Note: the PDK is modified. The flow below ran on IHP SG13G2 with a modified .lib file, in which the cells' delays, pin capacitances and power were randomly rescaled. The results are therefore not those of the original IHP SG13G2. The other PDK files (.lef, .gds, wire RC) are unchanged.

`src/rtl/spike_rate_decoder.sv`:
```
// spike_rate_decoder: turns a 1-bit spike train back into a rate count.
// Spikes are counted over a window of WINDOW clock cycles. The saturated
// total is presented on a valid/ready output port.
// Optional build macro: SPIKE_EDGE_DETECT_EN. When it is defined, only
// rising edges of spike_in count. When it is undefined, every high cycle counts.
//
// Handshake: rate_out/rate_valid follow valid/ready semantics. A transfer
// happens on a rising edge with rate_valid=1 and rate_ready=1. rate_out
// holds steady while rate_valid=1 unless a new window result loads over it.
// If it is overwritten before being consumed, overrun pulses for one cycle.
module spike_rate_decoder #(
  parameter int WIDTH  = 8,
  parameter int WINDOW = 256
) (
  input  logic             clk,
  input  logic             reset,
  input  logic             enable,
  input  logic             spike_in,
  input  logic             rate_ready,
  output logic [WIDTH-1:0] rate_out,
  output logic             rate_valid,
  output logic             overrun,
  output logic             o_dbg_state
);

  localparam int               CW   = $clog2(WINDOW);
  localparam logic [CW-1:0]    LAST = CW'(WINDOW - 1);
  localparam logic [WIDTH-1:0] MAXV = '1;

  typedef enum logic {
    S_IDLE  = 1'b0,
    S_COUNT = 1'b1
  } state_t;

  state_t           r_state;
  state_t           w_next_state;
  logic [CW-1:0]    r_win;
  logic [WIDTH-1:0] r_acc;
  logic             w_qual;
  logic             w_last;
  logic             w_load;
  logic [WIDTH-1:0] w_acc_next;

  // State register; the debug output exposes it directly.
  always_ff @(posedge clk or negedge reset) begin
    if (!reset) r_state <= S_IDLE;
    else        r_state <= w_next_state;
  end

  // Next-state logic: COUNT follows enable.
  always_comb begin
    w_next_state = r_state;
    case (r_state)
      S_IDLE:  if (enable)  w_next_state = S_COUNT;
      S_COUNT: if (!enable) w_next_state = S_IDLE;
      default: w_next_state = S_IDLE;
    endcase
  end

  assign o_dbg_state = (r_state == S_COUNT);

`ifdef SPIKE_EDGE_DETECT_EN
  logic r_prev;
  logic w_entering;

  // The cycle that enters COUNT treats the history as 0, so a spike that
  // is already high there counts as a fresh edge.
  assign w_entering = (r_state == S_IDLE) && enable;

  // Spike history for rising-edge detection. It is cleared whenever
  // counting is off.
  always_ff @(posedge clk or negedge reset) begin
    if (!reset)       r_prev <= 1'b0;
    else if (!enable) r_prev <= 1'b0;
    else              r_prev <= spike_in;
  end

  assign w_qual = enable && spike_in && !(r_prev && !w_entering);
`else
  assign w_qual = enable && spike_in;
`endif

  // Counting starts on the first cycle that enable is high, while the FSM
  // still shows IDLE, so the datapath keys off enable rather than state.
  assign w_last     = (r_win == LAST);
  assign w_load     = enable && w_last;
  assign w_acc_next = (r_acc == MAXV) ? MAXV : r_acc + WIDTH'(w_qual);

  // Window counter and accumulator. Dropping enable aborts the window.
  always_ff @(posedge clk or negedge reset) begin
    if (!reset) begin
      r_win <= '0;
      r_acc <= '0;
    end else if (!enable || w_last) begin
      r_win <= '0;
      r_acc <= '0;
    end else begin
      r_win <= r_win + 1'b1;
      r_acc <= w_acc_next;
    end
  end

  // Output port: a new result wins over a transfer on the same edge.
  always_ff @(posedge clk or negedge reset) begin
    if (!reset) begin
      rate_out   <= '0;
      rate_valid <= 1'b0;
      overrun    <= 1'b0;
    end else if (w_load) begin
      rate_out   <= w_acc_next;
      rate_valid <= 1'b1;
      overrun    <= rate_valid && !rate_ready;
    end else begin
      overrun <= 1'b0;
      if (rate_valid && rate_ready) rate_valid <= 1'b0;
    end
  end

endmodule

```
`config.mk`:
```
export PLATFORM = ihp-sg13g2
export DESIGN_NAME = spike_rate_decoder
export DESIGN_NICKNAME = d
export VERILOG_FILES = /design/src/rtl/spike_rate_decoder.sv
export SDC_FILE = /design/constraint.sdc
export NUM_CORES = 1
export LEC_CHECK = 0
export BUFFER_PORTS_ARGS = -buffer_cell sg13g2_buf_2
export CAP_MARGIN = 15
export CORE_MARGIN = 20
export CORE_UTILIZATION = 50
export DETAILED_ROUTE_END_ITERATION = 12
export HOLD_SLACK_MARGIN = 0.08
export LIB_FILES = /design/modified/sg13g2_stdcell_typ_1p20V_25C.lib
export PLACE_DENSITY = 0.8
export SLEW_MARGIN = 40
export SYNTH_ARGS = -nofsm -noshare
export SYNTH_HDL_FRONTEND = slang
export SYNTH_SLANG_ARGS = --single-unit
export TNS_END_PERCENT = 5
```
`constraint.sdc`:
```
create_clock -name clk -period 1.3 [get_ports clk]
set_input_delay 0.13 -clock clk [delete_from_list [all_inputs] [get_ports clk]]
set_output_delay 0.13 -clock clk [all_outputs]
set_load 0.03 [all_outputs]
```
`ihp-sg13g2_excerpts/config.mk`:
```
# From ihp-sg13g2/config.mk (excerpt)
# The design's config.mk overrides what is set with ?=.
export DONT_USE_CELLS += \
sg13g2_lgcp_1 \
sg13g2_sighold \
sg13g2_slgcp_1 \
sg13g2_dfrbp_2
export IO_PLACER_V ?= Metal2
export IO_PLACER_H ?= Metal3
export CORE_MARGIN ?= 17.5
export PLACE_DENSITY ?= 0.65
export MIN_ROUTING_LAYER    ?= Metal2
export MAX_ROUTING_LAYER    ?= Metal5
```
`ihp-sg13g2_excerpts/tech.lef`:
```
# From ihp-sg13g2/lef/sg13g2_tech.lef (excerpt)
LAYER Metal2
  TYPE ROUTING ;
  DIRECTION VERTICAL ;
  PITCH 0.48 ;
  WIDTH 0.20 ;
END Metal2
LAYER Metal3
  TYPE ROUTING ;
  DIRECTION HORIZONTAL ;
  PITCH 0.42 ;
  WIDTH 0.20 ;
END Metal3
LAYER Metal4
  TYPE ROUTING ;
  DIRECTION VERTICAL ;
  PITCH 0.48 ;
  WIDTH 0.20 ;
END Metal4
LAYER Metal5
  TYPE ROUTING ;
  DIRECTION HORIZONTAL ;
  PITCH 0.42 ;
  WIDTH 0.20 ;
END Metal5
# From ihp-sg13g2/lef/sg13g2_stdcell.lef (excerpt)
SITE CoreSite
  CLASS CORE ;
  SIZE 0.48 BY 3.78 ;
END CoreSite
```
`ihp-sg13g2_excerpts/setRC.tcl`:
```
# From ihp-sg13g2/setRC.tcl (excerpt)
# Resistance in kohm and capacitance in pF, per um of wire. Final timing uses extracted values instead.
set_layer_rc -layer Metal2 -resistance 2.53519E-03 -capacitance 1.69121E-04
set_layer_rc -layer Metal3 -resistance 1.54329E-03 -capacitance 1.82832E-04
set_layer_rc -layer Metal4 -resistance 6.31424E-04 -capacitance 1.66454E-04
set_layer_rc -layer Metal5 -resistance 6.84051E-04 -capacitance 8.57431E-05
set_wire_rc -signal -resistance 2.07259E-03 -capacitance 1.73072E-04
set_wire_rc -clock -resistance 2.48603E-03 -capacitance 1.44812E-04
```
`ihp-sg13g2_excerpts/modified/cells.lib`:
```
/* modified .lib (not the original values) */
/* An excerpt, not the whole library; the values are the modified ones that the flow read. Cells:
   for some kinds of gate, the type with the most total area after synthesis of the first run. Some
   cells of the worst setup path after synthesis of the first run are included. Delay tables are
   given for some arcs of that path, cut to the rows and columns near its slews and loads. The other
   tables are samples, cut to their first index points. Other cells, attributes and tables are
   omitted. */
/* /design/modified/sg13g2_stdcell_typ_1p20V_25C.lib (modified) */
library (sg13g2_stdcell_typ_1p20V_25C) {
  delay_model : table_lookup;
  capacitive_load_unit (1,pf);
  leakage_power_unit : "1pW";
  time_unit : "1ns";
  voltage_unit : "1V";
  nom_voltage : 1.2;
  power_lut_template (POWER_7x7ds1) {
    variable_1 : input_transition_time;
    variable_2 : total_output_net_capacitance;
  }
  lu_table_template (TIMING_DELAY_7x7ds1) {
    variable_1 : input_net_transition;
    variable_2 : total_output_net_capacitance;
  }
  power_lut_template (passive_POWER_7x1ds1) {
    variable_1 : input_transition_time;
  }
  cell (sg13g2_a21oi_1) {
    area : 9.072;
    cell_leakage_power : 70.9757;
    pin (Y) {
      direction : "output";
      function : "!((A1*A2)+B1)";
      max_capacitance : 0.3;
      timing () {
        related_pin : "A1";
        timing_sense : negative_unate;
        timing_type : combinational;
        cell_rise (TIMING_DELAY_7x7ds1) {
          index_1 ("0.0186, 0.0966");
          index_2 ("0.001, 0.0234, 0.039");
          values ( \
            "0.0525394, 0.200147, 0.300984", \
            "0.0813655, 0.236501, 0.337813" \
          );
        }
      }
    }
    pin (A1) {
      direction : "input";
      capacitance : 0.00397837;
      rise_capacitance : 0.00394141;
      fall_capacitance : 0.00401533;
    }
    pin (A2) {
      direction : "input";
      capacitance : 0.00402533;
      rise_capacitance : 0.00408648;
      fall_capacitance : 0.00396417;
    }
    pin (B1) {
      direction : "input";
      capacitance : 0.00379934;
      rise_capacitance : 0.00389242;
      fall_capacitance : 0.00370628;
    }
  }
  cell (sg13g2_and4_1) {
    area : 14.5152;
    cell_leakage_power : 89.6263;
    pin (X) {
      direction : "output";
      function : "(A*B*C*D)";
      max_capacitance : 0.3;
      timing () {
        related_pin : "B";
        timing_sense : positive_unate;
        timing_type : combinational;
        cell_rise (TIMING_DELAY_7x7ds1) {
          index_1 ("0.0186, 0.0966");
          index_2 ("0.001, 0.0234");
          values ( \
            "0.141617, 0.233985", \
            "0.174321, 0.267005" \
          );
        }
      }
    }
    pin (A) {
      direction : "input";
      capacitance : 0.0020617;
      rise_capacitance : 0.00205007;
      fall_capacitance : 0.00207333;
    }
    pin (B) {
      direction : "input";
      capacitance : 0.00217134;
      rise_capacitance : 0.00220133;
      fall_capacitance : 0.00214134;
    }
    pin (C) {
      direction : "input";
      capacitance : 0.00216734;
      rise_capacitance : 0.00220542;
      fall_capacitance : 0.00212925;
    }
    pin (D) {
      direction : "input";
      capacitance : 0.00217426;
      rise_capacitance : 0.00222056;
      fall_capacitance : 0.00212795;
    }
  }
  cell (sg13g2_buf_2) {
    area : 9.072;
    pin (X) {
      direction : "output";
      function : "A";
      max_capacitance : 0.6;
      timing () {
        related_pin : "A";
        timing_sense : positive_unate;
        timing_type : combinational;
        cell_rise (TIMING_DELAY_7x7ds1) {
          index_1 ("0.0186, 0.0966, 0.174");
          index_2 ("0.001, 0.0468");
          values ( \
            "0.0504615, 0.113582", \
            "0.0841576, 0.148251", \
            "0.10596, 0.171386" \
          );
        }
      }
    }
    pin (A) {
      direction : "input";
      capacitance : 0.00227876;
      rise_capacitance : 0.00231681;
      fall_capacitance : 0.0022407;
    }
  }
  cell (sg13g2_buf_8) {
    area : 23.5872;
    cell_leakage_power : 664.982;
    pin (X) {
      direction : "output";
      function : "A";
      max_capacitance : 2.4;
    }
    pin (A) {
      direction : "input";
      capacitance : 0.00745223;
      rise_capacitance : 0.0075767;
      fall_capacitance : 0.00732777;
    }
  }
  cell (sg13g2_dfrbpq_1) {
    area : 48.9888;
    cell_leakage_power : 296.099;
    pin (Q) {
      direction : "output";
      function : "IQ";
      max_capacitance : 0.3;
      timing () {
        related_pin : "CLK";
        timing_sense : non_unate;
        timing_type : rising_edge;
        cell_rise (TIMING_DELAY_7x7ds1) {
          index_1 ("0.0186, 0.0966");
          index_2 ("0.001, 0.0234");
          values ( \
            "0.168817, 0.23928", \
            "0.209394, 0.280478" \
          );
        }
      }
    }
    pin (CLK) {
      direction : "input";
      capacitance : 0.00243732;
      rise_capacitance : 0.00261303;
      fall_capacitance : 0.00223232;
      internal_power () {
        rise_power (passive_POWER_7x1ds1) {
          index_1 ("0.0186, 0.0966");
          values ( \
            "0.0146922, 0.0141785" \
          );
        }
      }
    }
    pin (D) {
      direction : "input";
      capacitance : 0.00124927;
      rise_capacitance : 0.00124039;
      fall_capacitance : 0.00125815;
    }
    pin (RESET_B) {
      direction : "input";
      capacitance : 0.00447626;
      rise_capacitance : 0.004485;
      fall_capacitance : 0.00446897;
    }
    ff (IQ,IQN) {
      clear : "RESET_B'";
      clocked_on : "CLK";
      next_state : "D";
    }
  }
  cell (sg13g2_inv_1) {
    area : 5.4432;
    cell_leakage_power : 36.5419;
    pin (Y) {
      direction : "output";
      function : "!(A)";
      max_capacitance : 0.3;
      timing () {
        related_pin : "A";
        timing_sense : negative_unate;
        timing_type : combinational;
        cell_rise (TIMING_DELAY_7x7ds1) {
          index_1 ("0.0186, 0.0966, 0.174");
          index_2 ("0.001, 0.0234, 0.039");
          values ( \
            "0.0193308, 0.0798031, 0.120449", \
            "0.0374434, 0.119736, 0.162001", \
            "0.0464917, 0.151368, 0.198563" \
          );
        }
      }
    }
    pin (A) {
      direction : "input";
      capacitance : 0.00358431;
      rise_capacitance : 0.003649;
      fall_capacitance : 0.00351964;
    }
  }
  cell (sg13g2_mux2_1) {
    area : 18.144;
    cell_leakage_power : 192.144;
    pin (X) {
      direction : "output";
      function : "(!S*A0)+(S*A1)";
      max_capacitance : 0.3;
      timing () {
        related_pin : "A0";
        timing_sense : positive_unate;
        timing_type : combinational;
        cell_rise (TIMING_DELAY_7x7ds1) {
          index_1 ("0.0186, 0.0966");
          index_2 ("0.001, 0.0234, 0.039");
          values ( \
            "0.0762072, 0.144328, 0.187146", \
            "0.110464, 0.178905, 0.221816" \
          );
        }
      }
    }
    pin (A0) {
      direction : "input";
      capacitance : 0.00316983;
      rise_capacitance : 0.00321823;
      fall_capacitance : 0.00312141;
    }
    pin (A1) {
      direction : "input";
      capacitance : 0.00328846;
      rise_capacitance : 0.00333667;
      fall_capacitance : 0.00324024;
    }
    pin (S) {
      direction : "input";
      capacitance : 0.00575735;
      rise_capacitance : 0.00581011;
      fall_capacitance : 0.00570459;
    }
  }
  cell (sg13g2_nand2_1) {
    area : 7.2576;
    cell_leakage_power : 71.4961;
    pin (Y) {
      direction : "output";
      function : "!(A*B)";
      max_capacitance : 0.3;
      internal_power () {
        related_pin : "B";
        rise_power (POWER_7x7ds1) {
          index_1 ("0.0186, 0.0966, 0.174");
          index_2 ("0.001, 0.0234");
          values ( \
            "0.00161125, 0.00173311", \
            "0.00148524, 0.00162067", \
            "0.00158133, 0.00156973" \
          );
        }
      }
    }
    pin (A) {
      direction : "input";
      capacitance : 0.00308795;
      rise_capacitance : 0.00313257;
      fall_capacitance : 0.00304332;
    }
    pin (B) {
      direction : "input";
      capacitance : 0.00318659;
      rise_capacitance : 0.00331275;
      fall_capacitance : 0.00306041;
    }
  }
  cell (sg13g2_nand4_1) {
    area : 10.8864;
    pin (Y) {
      direction : "output";
      function : "!(A*B*C*D)";
      max_capacitance : 0.3;
      timing () {
        related_pin : "D";
        timing_sense : negative_unate;
        timing_type : combinational;
        cell_fall (TIMING_DELAY_7x7ds1) {
          index_1 ("0.0186, 0.0966");
          index_2 ("0.001, 0.0234");
          values ( \
            "0.0696833, 0.219148", \
            "0.091387, 0.243587" \
          );
        }
      }
    }
    pin (A) {
      direction : "input";
      capacitance : 0.003072;
      rise_capacitance : 0.00310564;
      fall_capacitance : 0.00303835;
    }
    pin (B) {
      direction : "input";
      capacitance : 0.00322106;
      rise_capacitance : 0.00332447;
      fall_capacitance : 0.00311765;
    }
    pin (C) {
      direction : "input";
      capacitance : 0.0032411;
      rise_capacitance : 0.00335811;
      fall_capacitance : 0.0031241;
    }
    pin (D) {
      direction : "input";
      capacitance : 0.00320929;
      rise_capacitance : 0.00333976;
      fall_capacitance : 0.00307884;
    }
  }
  cell (sg13g2_nor2_1) {
    area : 7.2576;
    cell_leakage_power : 82.9235;
    pin (Y) {
      direction : "output";
      function : "!(A+B)";
      max_capacitance : 0.3;
      timing () {
        related_pin : "A";
        timing_sense : negative_unate;
        timing_type : combinational;
        cell_fall (TIMING_DELAY_7x7ds1) {
          index_1 ("0.0186, 0.0966, 0.174");
          index_2 ("0.001, 0.0234, 0.039");
          values ( \
            "0.0266558, 0.0812591, 0.117932", \
            "0.0545229, 0.130642, 0.170049", \
            "0.0705037, 0.168164, 0.214174" \
          );
        }
      }
      internal_power () {
        related_pin : "B";
        rise_power (POWER_7x7ds1) {
          index_1 ("0.0186, 0.0966");
          index_2 ("0.001, 0.0234");
          values ( \
            "0.00154586, 0.001835", \
            "0.00148813, 0.00165971" \
          );
        }
      }
    }
    pin (A) {
      direction : "input";
      capacitance : 0.00301027;
      rise_capacitance : 0.00298206;
      fall_capacitance : 0.00303849;
    }
    pin (B) {
      direction : "input";
      capacitance : 0.00288987;
      rise_capacitance : 0.00296284;
      fall_capacitance : 0.00281689;
    }
  }
  cell (sg13g2_o21ai_1) {
    area : 9.072;
    cell_leakage_power : 125.374;
    pin (Y) {
      direction : "output";
      function : "!((A1+A2)*B1)";
      max_capacitance : 0.3;
      timing () {
        related_pin : "A2";
        timing_sense : negative_unate;
        timing_type : combinational;
        cell_rise (TIMING_DELAY_7x7ds1) {
          index_1 ("0.0186, 0.0966, 0.174");
          index_2 ("0.001, 0.0234");
          values ( \
            "0.0719351, 0.266128", \
            "0.108114, 0.30995", \
            "0.133507, 0.352758" \
          );
        }
      }
    }
    pin (A1) {
      direction : "input";
      capacitance : 0.00421444;
      rise_capacitance : 0.00433023;
      fall_capacitance : 0.00409865;
    }
    pin (A2) {
      direction : "input";
      capacitance : 0.00417575;
      rise_capacitance : 0.00440942;
      fall_capacitance : 0.00394207;
    }
    pin (B1) {
      direction : "input";
      capacitance : 0.00401204;
      rise_capacitance : 0.00412453;
      fall_capacitance : 0.00389955;
    }
  }
  cell (sg13g2_or2_1) {
    area : 9.072;
    cell_leakage_power : 76.9797;
    pin (X) {
      direction : "output";
      function : "(A+B)";
      max_capacitance : 0.3;
      timing () {
        related_pin : "A";
        timing_sense : positive_unate;
        timing_type : combinational;
        cell_rise (TIMING_DELAY_7x7ds1) {
          index_1 ("0.0186, 0.0966");
          index_2 ("0.001, 0.0234");
          values ( \
            "0.0563667, 0.122341", \
            "0.0935304, 0.160028" \
          );
        }
      }
    }
    pin (A) {
      direction : "input";
      capacitance : 0.00264156;
      rise_capacitance : 0.00263145;
      fall_capacitance : 0.00265166;
    }
    pin (B) {
      direction : "input";
      capacitance : 0.00245792;
      rise_capacitance : 0.00251339;
      fall_capacitance : 0.00240244;
    }
  }
  cell (sg13g2_xnor2_1) {
    area : 14.5152;
    cell_leakage_power : 225.93;
    pin (Y) {
      direction : "output";
      function : "!(A^B)";
      max_capacitance : 0.3;
      timing () {
        related_pin : "A";
        timing_sense : non_unate;
        timing_type : combinational;
        cell_rise (TIMING_DELAY_7x7ds1) {
          index_1 ("0.0186, 0.0966");
          index_2 ("0.001, 0.0234");
          values ( \
            "0.0478686, 0.164045", \
            "0.0721053, 0.192353" \
          );
        }
      }
    }
    pin (A) {
      direction : "input";
      capacitance : 0.0053407;
      rise_capacitance : 0.00537223;
      fall_capacitance : 0.00530917;
    }
    pin (B) {
      direction : "input";
      capacitance : 0.00483389;
      rise_capacitance : 0.00485413;
      fall_capacitance : 0.00481366;
    }
  }
}
```
The following results are with the modified .lib, not the original.
# After elaboration in Yosys (flattened, before gate mapping)
# Cells that the tools add are included.
op_classes:
  n_addsub: 2
  n_eq_ne: 2
  muxes: 7
  n_reduce_logical: 8
ops:
  columns: ["op", "n"]
  rows:
  - ["two-way mux 8 bit", 3]
  - ["== test 8 bit, second input constant", 2]
  - ["adder 8 x 1 -> 8 bit", 1]
  - ["adder 8 x 1 -> 8 bit, second input constant", 1]
  - ["logical AND 1 bit", 4]
  - ["two-way mux 1 bit", 4]
  - ["zero test 1 bit", 2]
  - ["nonzero test 2 bit", 1]
  - ["logical OR 1 bit", 1]
word_totals:
  regBits: 27
  in_bits: 5
  out_inout_bits: 11
  wordCells: 25

# Logic depth before layout (Yosys ltp)
# Gate-level depths: netlist of the first run.
depth:
  depth_word: 4
  mapped_depth: 6

# Least setup slack after synthesis of the first run
# OpenSTA, ideal clock, no wires.
synth_path:
  path_kind: "register to register"
  from: "reg r_win[0]"
  to: "reg r_acc[5]"
  setup_time_ns: 0.133
  t_arrival_ns: 0.975
  t_required_ns: 1.167
  setup_slack_ns: 0.191
  path_stages_with_launch: 7
  cell_sequence: "dfrbpq_1 > and4_1 > buf_2 > nand4_1 > o21ai_1 > buf_2 > nor2_1"
synth_via:
  elab_chain_cells: 3
synth_lines:
  columns: ["item", "line", "text"]
  rows:
  - ["from (decl)", "37", "logic [CW-1:0] r_win;"]
  - ["from (signal assigned)", "98", "r_win <= r_win + 1'b1;"]
  - ["== test 8 bit", "85", "assign w_last = (r_win == LAST);"]
  - ["logical OR 1 bit", "94", "end else if (!enable || w_last) begin"]
  - ["two-way mux 8 bit", "94", null]
  - ["to (signal assigned)", "99", "r_acc <= w_acc_next;"]
  - ["to (decl)", "38", "logic [WIDTH-1:0] r_acc;"]
# Every way passes these cells.
# A chain may end at the register's enable or synchronous reset.

# Worst setup path after layout of the first run
layout_path:
  from: "in enable"
  to: "reg rate_out[4]"
layout_via:
  elab_chain_cells: 3
  elab_cells_between_ends: 4
  cone_classes: "1 x add/sub; 1 x mux; 2 x reduce/logical"
layout_lines:
  columns: ["item", "line", "text"]
  rows:
  - ["from (decl)", "17", "input logic enable,"]
  - ["logical AND 1 bit", "80", "assign w_qual = enable && spike_in;"]
  - ["adder 8 x 1 -> 8 bit", "87", "assign w_acc_next = (r_acc == MAXV) ? MAXV : r_acc + WIDTH'(w_qual);"]
  - ["two-way mux 8 bit", "87", null]
  - ["to (signal assigned)", "110", "rate_out <= w_acc_next;"]
  - ["to (decl)", "20", "output logic [WIDTH-1:0] rate_out,"]
# Parallel ways exist; a longest one is shown, timed or not.

# The excerpt's cells in the synthesized netlist of the first run
synth_cell_usage:
  columns: ["cell", "n", "total_area_um2"]
  rows:
  - ["dfrbpq_1", 27, 1322.7]
  - ["nor2_1", 18, 130.6]
  - ["nand2_1", 12, 87.1]
  - ["o21ai_1", 9, 81.6]
  - ["xnor2_1", 4, 58.1]
  - ["nand4_1", 5, 54.4]
  - ["a21oi_1", 5, 45.4]
  - ["and4_1", 3, 43.5]
  - ["mux2_1", 2, 36.3]
  - ["inv_1", 5, 27.2]
  - ["buf_8", 1, 23.6]
  - ["buf_2", 2, 18.1]
  - ["or2_1", 1, 9.1]
  - ["other types (9)", 22, 239.5]
  - ["all cells", 116, 2177.3]

# Slew, load and delay along the worst setup path after synthesis of the first run
# OpenSTA, ideal clock, no wires.
synth_launch:
  path_kind: "register to register"
  launch_clock_arrival_ns: 0.0000
synth_path_arcs:
  columns: ["cell", "pins", "edges", "input_transition_ns", "load_cap_pF", "arc_delay_ns"]
  rows:
  - ["dfrbpq_1", "CLK -> Q", "rise -> rise", 0.0000, 0.0189, 0.2153]
  - ["and4_1", "B -> X", "rise -> rise", 0.0927, 0.0023, 0.1781]
  - ["buf_2", "A -> X", "rise -> rise", 0.0410, 0.0182, 0.0839]
  - ["nand4_1", "D -> Y", "rise -> fall", 0.0441, 0.0088, 0.1288]
  - ["o21ai_1", "A2 -> Y", "fall -> rise", 0.1173, 0.0083, 0.1820]
  - ["buf_2", "A -> X", "rise -> rise", 0.1580, 0.0298, 0.1424]
  - ["nor2_1", "A -> Y", "rise -> fall", 0.0669, 0.0013, 0.0447]
synth_path_end:
  t_arrival_ns: 0.9753
  t_required_ns: 1.1667
  setup_slack_ns: 0.1914

The following results are with the modified .lib, not the original.
==> qor.yml, run 1 <==
yosys:
  yosysMostFrequentCell: "dfrbpq_1"
  yosysSeqAreaShare_pct: 60.75
  yosys_warnings: 1
  yosysTopAreaCell: "dfrbpq_1"
  syn_area_per_cell_sq_um: 18.77
  synthTopCellsByCount: "dfrbpq_1, nor2_1, nand2_1"
  synth_area_leaders: "dfrbpq_1, nor2_1, nand2_1, o21ai_1, xnor2_1"
  syn_nets: 121
  synth_cell_type_count: 22
  syn_area_sq_mm: 0.002177
  syn_inst: 116
  synth.ff_latch_count: 27
  ys.flop_type: "dfrbpq_1"
  synth_top_area_share_pct: 60.75
place:
  hpwl_microns: 2598
  dpl_cell_area_sq_mm: 0.002337
  routabilityCongestion: 0.4682
  pre_cts_ws_ps: 101.2
  numPortBuffers: 15
setup_path:
  timing.setup.critical_path_class: "primary input to flip-flop"
  arrival_ps: 1270
  r2r_slack_ps: 90
  max_stage_delay_ps: 310
  path_cells: "dlygate4sd3_1 -> buf_2 -> nand4_1 -> buf_1 -> o21ai_1 -> a21oi_1 -> o21ai_1"
  endpoint_kind: "flip-flop"
  critPathSlowestCell: "dlygate4sd3_1"
  critical_path.max_fanout: 8
  reg2reg_to: "r_win[3]$_DFF_PN0_"
  startpoint_type: "primary input"
  rr_startpoint: "r_win[0]$_DFF_PN0_"
  rr_worst_depth: 5
  required_ps: 1330
  cp_common_cell: "o21ai_1"
final_layout:
  final_layout_size_suffix_gt1_share_pct: 15.97
  fin_area_sq_mm: 0.002420
  multiInputGateArea_sq_um: 783.8
  ff_latch_area_sq_mm: 0.001323
  fin_nets: 150
  fillCellCount: 206
  antenna_cells: 0
  syn_to_final_growth_pct: 11.17
drt:
  ant_nets: 0
  drc: 0
  drtIter0Drc: 38
  vias_per_cell: 5.917
  post_drt_wl_per_cell_microns: 22.85
  drt_pass1_iterations: 4
  vias: 852
  wirelength_microns: 3290
power_and_ir_drop:
  p_per_area_mw_per_mm2: 728.5
  power_mw: 1.763
  ir_worst_vdd_mv: 7.306
  p_leak_nw: 111.1
clock_network:
  insertion_delay_ps: 170
  cts_made_buffers: 5
  cts_tree: "built"
  cts.clk_slew.worst_paths_ps: 60
  cts_root_buf: "buf_2"
  cts.sinks: 27
  htree_levels: 2
  cts_setup_buffers: 0
  clockBufferDepth: 2
floorplan:
  n_tap_cell: 0
  dieArea_sq_mm: 0.01123
  die_h_microns: 106.0
  core_area_sq_mm: 0.003977
  num_rows: 16
  die_x_microns: 106.0
  start_util_pct: 54.74
  ios: 16
timing:
  hold_violations: 0
  post-route-min-period_ps: 1234
  drv_slew: 0
  max_freq_mhz: 810.1
  finalCritPeriodShare_pct: 94.95
  hold_ws_ps: 132.2
  clock_skew_ps: 0.9642
  worst_pin_slew_ps: 253.4
  setup_viol: 0
  fanout_violations: 0
  fin_setup_tns_ps: 0
  rsz0062_at_grt: "no"
  layout_setup_ws_ps: 65.62
  relSlewSlack_pct: 89.89
min_path:
  hold_end: "rate_valid$_DFFE_PN0P_"
  hold_class: "primary input to flip-flop"
  hold_start: "rate_ready"
  hold_depth: 3
job:
  drv_cap: 0
run_status:
  status: "finished, final reports clean"
global_routing:
  grt_max_degree: 9
  grt_pass1_vias: 860
  grt-ovfl-total: 0
  antenna_found_initial: 0
  grtUsageTotal_pct: 4.424
  grt_pass1_wl_microns: 5263
## per-layer routing
metal   global-route usage, %  part of all wire (%)  routed length [microns]
Metal2                  11.80                    57                     1864
Metal3                  6.452                    40                     1312
Metal4                 0.1768                   3.4                      113
Metal5                      0                     0                        0
## final cells by class
| class | instances | share of cell area (%) |
|---|---|---|
| Multi-Input combinational cell | 79 | 32.38 |
| Clock buffer | 6 | 2.249 |
| Inverter | 5 | 1.124 |
| Timing Repair Buffer | 27 | 9.595 |
| Sequential cell | 27 | 54.65 |
## kinds of logic after synthesis
group           after synthesis  share of synthesized area [%]
compound gates               17                          7.583
flops                        27                          60.75
xor+xnor                      8                          5.333
buf+inv                      10                          3.833
mux                           2                          1.667
simple gates                 52                          20.83
## through the flow
stage                     util (%)  cells
final                        60.86    144
after global routing         60.86    144
after CTS                    60.54    144
after detailed placement     58.76    137
after global placement       58.76    137
after floorplan                  -    116
## timing repair
item | in CTS | in global routing
setup endpoints to repair | 0 | 6
hold buffers | 1 | 0
endpoints found under the hold margin | 1 | 0
resized for setup | 0 | 2
## power breakdown
part | switching, mW | total [mW] | internal [mW]
Combinational | 0.0247 | 0.0400 | 0.0152
Sequential | 0.00796 | 1.51 | 1.50
Clock | 0.148 | 0.217 | 0.0680
## worst max-delay path: cells and delay by family
kind,cells,cell delay (ps)
buffers and inverters,3,540
AO/OA/AOI/OAI,3,440
AND/OR/NAND/NOR,1,140
## cell usage in the layout, fill, tap and decap left out, drive strengths merged
cell type,instances
a21o,3
a21oi,5
and3,2
and4,3
buf,32
dfrbpq,27
dlygate4sd3,1
inv,5
mux2,2
nand2,12
nand2b,2
nand3,4
nand4,5
nor2,18
nor2b,1
nor3,2
nor4,2
o21ai,9
or2,1
xnor2,4
xor2,4
## how the worst max path moves through the flow
stage | start | end | slack (ps)
2_1_floorplan | r_win[0]$_DFF_PN0_ | r_acc[5]$_DFF_PN0_ | 190
3_3_place_gp | r_win[0]$_DFF_PN0_ | r_win[1]$_DFF_PN0_ | 170
3_5_place_dp | r_win[0]$_DFF_PN0_ | r_win[1]$_DFF_PN0_ | 100
4_1_cts | enable | rate_out[4]$_DFFE_PN0P_ | 70
5_1_grt | enable | rate_out[4]$_DFFE_PN0P_ | 5
6_report | enable | rate_out[4]$_DFFE_PN0P_ | 70
## flip-flops by register name, summed over array words and instances (netlist names)
signal / count
overrun: 1
rate_valid: 1
r_win: 8
o_dbg_state: 1
r_acc: 8
rate_out: 8
Note: power is estimated with default switching activity, not from simulation.
==> run 2: changes to the inputs <==
Settings changed: CELL_PAD_IN_SITES_DETAIL_PLACEMENT set to 1, CELL_PAD_IN_SITES_GLOBAL_PLACEMENT set to 2, CORE_ASPECT_RATIO set to 0.8, CORE_UTILIZATION 50 to 39, PLACE_DENSITY 0.8 to 0.87.
Clock period 1.3 ns to 1.4 ns, I/O delays scaled along.
The following results are with the modified .lib, not the original.
==> run 2 against run 1 <==
  * Register-to-register slack better by 80 ps
  * Critical path type is now flip-flop to flip-flop
  * Critical path depth is 2 lower
  * Clock power is 15% higher
  * Final cell count is 1.4% lower
  * Non-clock buffer count is 2 lower
  * Design area is 0.37% lower
  * Via count is 6.9% higher
  * Largest cell class unchanged
==> qor.yml, run 2 (synthesis gave the netlist of run 1 again) <==
floorplan:
  num_rows: 16  # unchanged
  core_area_sq_mm: 0.005022  # +26%
  die_h_microns: 106.8  # +0.79%
  start_util_pct: 43.35  # -11 points
  n_tap_cell: 0  # unchanged
  dieArea_sq_mm: 0.01320  # +17%
  die_x_microns: 123.5  # +17%
  ios: 16  # unchanged
clock_network:
  cts.sinks: 27  # unchanged
  ctsHoldBuffers: 0  # -1
  cts.clk_slew.worst_paths_ps: 40  # -20 ps
  htree_levels: 2  # unchanged
  insertion_delay_ps: 160  # about the same
  cts_made_buffers: 5  # unchanged
  ctsResizeCount: 0  # unchanged
  cts_tree: "built"
  cts_setup_buffers: 0  # unchanged
  clockBufferDepth: 2  # unchanged
  cts_root_buf: "buf_4"
power_and_ir_drop:
  seqPwrFrac_pct: 83.1  # -2.3 points
  p_leak_nw: 170.6  # +54%
  p_sw_share_pct: 10.27  # about the same
  p_switching_mw: 0.1740  # -3.9%
  clkPwrFrac_pct: 14.8  # +2.5 points
  p_int_mw: 1.520  # -3.9%
  ir_worst_vdd_mv: 4.702  # -36%
  p_per_area_mw_per_mm2: 702.7  # -3.5%
  power_frac_comb_pct: 2.2  # about the same
final_layout:
  mostFrequentLayoutCell: "dfrbpq_1"
  final_util_pct: 48.01  # -13 points
  ff_latch_area_sq_mm: 0.001323  # unchanged
  multiInputGateArea_sq_um: 771.1  # -1.6%
  final_layout_size_suffix_gt1_share_pct: 14.79  # -1.2 points
  antenna_cells: 0  # unchanged
  fin_nets: 148  # -1.3%
  syn_to_final_growth_pct: 10.75
  top_regs: "r_acc x8, r_win x8, rate_out x8"
  fillCellCount: 334  # +62%
  mostFrequentLayoutCells: "dfrbpq_1, nor2_1, buf_2, nand2_1, buf_1"
timing:
  finalCritPeriodShare_pct: 87.92
  hold_violations: 0  # unchanged
  max_freq_mhz: 812.5
  fin_setup_tns_ps: 0  # unchanged
  rsz0062_at_grt: "no"
  worst_pin_slew_ps: 234.9  # -18.46 ps
  relSlewSlack_pct: 90.63  # +0.74 points
  fanout_violations: 0  # unchanged
  drv_slew: 0  # unchanged
  clock_skew_ps: 5.358  # +4.394 ps
  setup_viol: 0  # unchanged
  post-route-min-period_ps: 1231
setup_path:
  worst-path-buf-inv: 1  # -2
  max_stage_delay_ps: 280  # -30 ps
  rr_startpoint: "r_win[0]$_DFF_PN0_"
  critPathTopFamily: "simple AND/OR/NAND/NOR gates"
  timing.setup.critical_path_class: "flip-flop to flip-flop"
  critical_path.max_fanout: 7  # -1
  arrival_ps: 1260  # about the same
  endpoint_kind: "flip-flop"
  rr_worst_depth: 5  # unchanged
  reg2reg_to: "r_acc[5]$_DFF_PN0_"
  r2r_slack_ps: 170  # +80 ps
  path_cells: "and4_1 -> nand4_1 -> o21ai_1 -> buf_1 -> nor2_1"
  required_ps: 1430  # +100 ps
  critPathSlowestCell: "and4_1"
  startpoint_type: "flip-flop"
drt:
  wirelength_microns: 3653  # +11%
  ant_nets: 0  # unchanged
  post_drt_wl_per_cell_microns: 25.73  # +13%
  drt_pass1_iterations: 4  # unchanged
  drc: 0  # unchanged
  vias: 911  # +6.9%
  drtIter0Drc: 56  # +47%
  vias_per_cell: 6.415  # +8.4%
place:
  numPortBuffers: 15  # unchanged
  hpwl_microns: 2912  # +12%
  routabilityCongestion: 0.5169  # +10%
min_path:
  hold_depth: 1  # -2
  hold_start: "enable"
  hold_class: "primary input to flip-flop"
  hold_end: "o_dbg_state$_DFF_PN0_"
run_status:
  status: "finished, final reports clean"
global_routing:
  antenna_found_initial: 0  # unchanged
  grtUsageTotal_pct: 4.105  # -0.32 points
  grt-ovfl-total: 0  # unchanged
  grt_max_degree: 9  # unchanged
  grt_pass1_vias: 996  # +16%
  grt_pass1_wl_microns: 6033  # +15%
job:
  drv_cap: 0  # unchanged
==> run 2: cell types whose count changed in the layout (fill, tap and decap cells not counted) <==
cell | previous run | this run
buf_4 | 0 | 5
buf_1 | 11 | 10
nor4_1 | 1 | 2
and4_1 | 2 | 3
buf_2 | 21 | 16
nor4_2 | 1 | 0
and4_2 | 1 | 0
dlygate4sd3_1 | 1 | 0
==> run 2: how the worst max path moves through the flow <==
stage,startpoint,end,slack [ps],depth (start not counted)
floorplan,r_win[0]$_DFF_PN0_,r_acc[5]$_DFF_PN0_,290,6
global placement,r_win[0]$_DFF_PN0_,r_acc[5]$_DFF_PN0_,240,5
detailed placement,r_win[0]$_DFF_PN0_,r_acc[5]$_DFF_PN0_,190,5
CTS,r_win[0]$_DFF_PN0_,r_acc[5]$_DFF_PN0_,180,5
global route,r_win[0]$_DFF_PN0_,r_acc[5]$_DFF_PN0_,20,5
finish,r_win[0]$_DFF_PN0_,r_acc[5]$_DFF_PN0_,170,5
==> run 2: per-stage QoR <==
stage	std cells	power (mW)	worst slack, ps	area, sq um	hold WS (ps)
2_1_floorplan	116	1.443	291.4	2177	174.8
3_3_place_gp	136	1.459	243.0	2330	281.1
3_5_place_dp	136	1.461	193.2	2330	286.3
4_1_cts	142	1.701	175.8	2411	113.8
5_1_grt	142	1.730	24.48	2411	107.0
6_report	142	1.694	169.2	2411	117.2
==> run 2: layout make-up <==
| type | instances | share of cell area (%) |
|---|---|---|
| clock buffers | 6 | 3.386 |
| flip-flops and latches | 27 | 54.85 |
| multi-input cells | 79 | 31.98 |
| repair buffers | 25 | 8.653 |
| inverters | 5 | 1.129 |
==> run 2: power by group through the flow <==
stage / logic, mW / clock network (mW) / registers (mW)
global placement: 0.0358 / 0 / 1.42
global route: 0.0414 / 0.282 / 1.41
CTS: 0.0372 / 0.257 / 1.41
floorplan: 0.0184 / 0 / 1.42
detailed placement: 0.0369 / 0 / 1.42
finish: 0.0366 / 0.250 / 1.41
==> run 2: routing by layer <==
metal   up-vias  track usage [%]  routed length, microns
Metal5        -                0                       0
Metal4        0           0.1867                     101
Metal3       18            7.289                    1867
Metal2      428            9.223                    1684
Metal1      465                -                       -
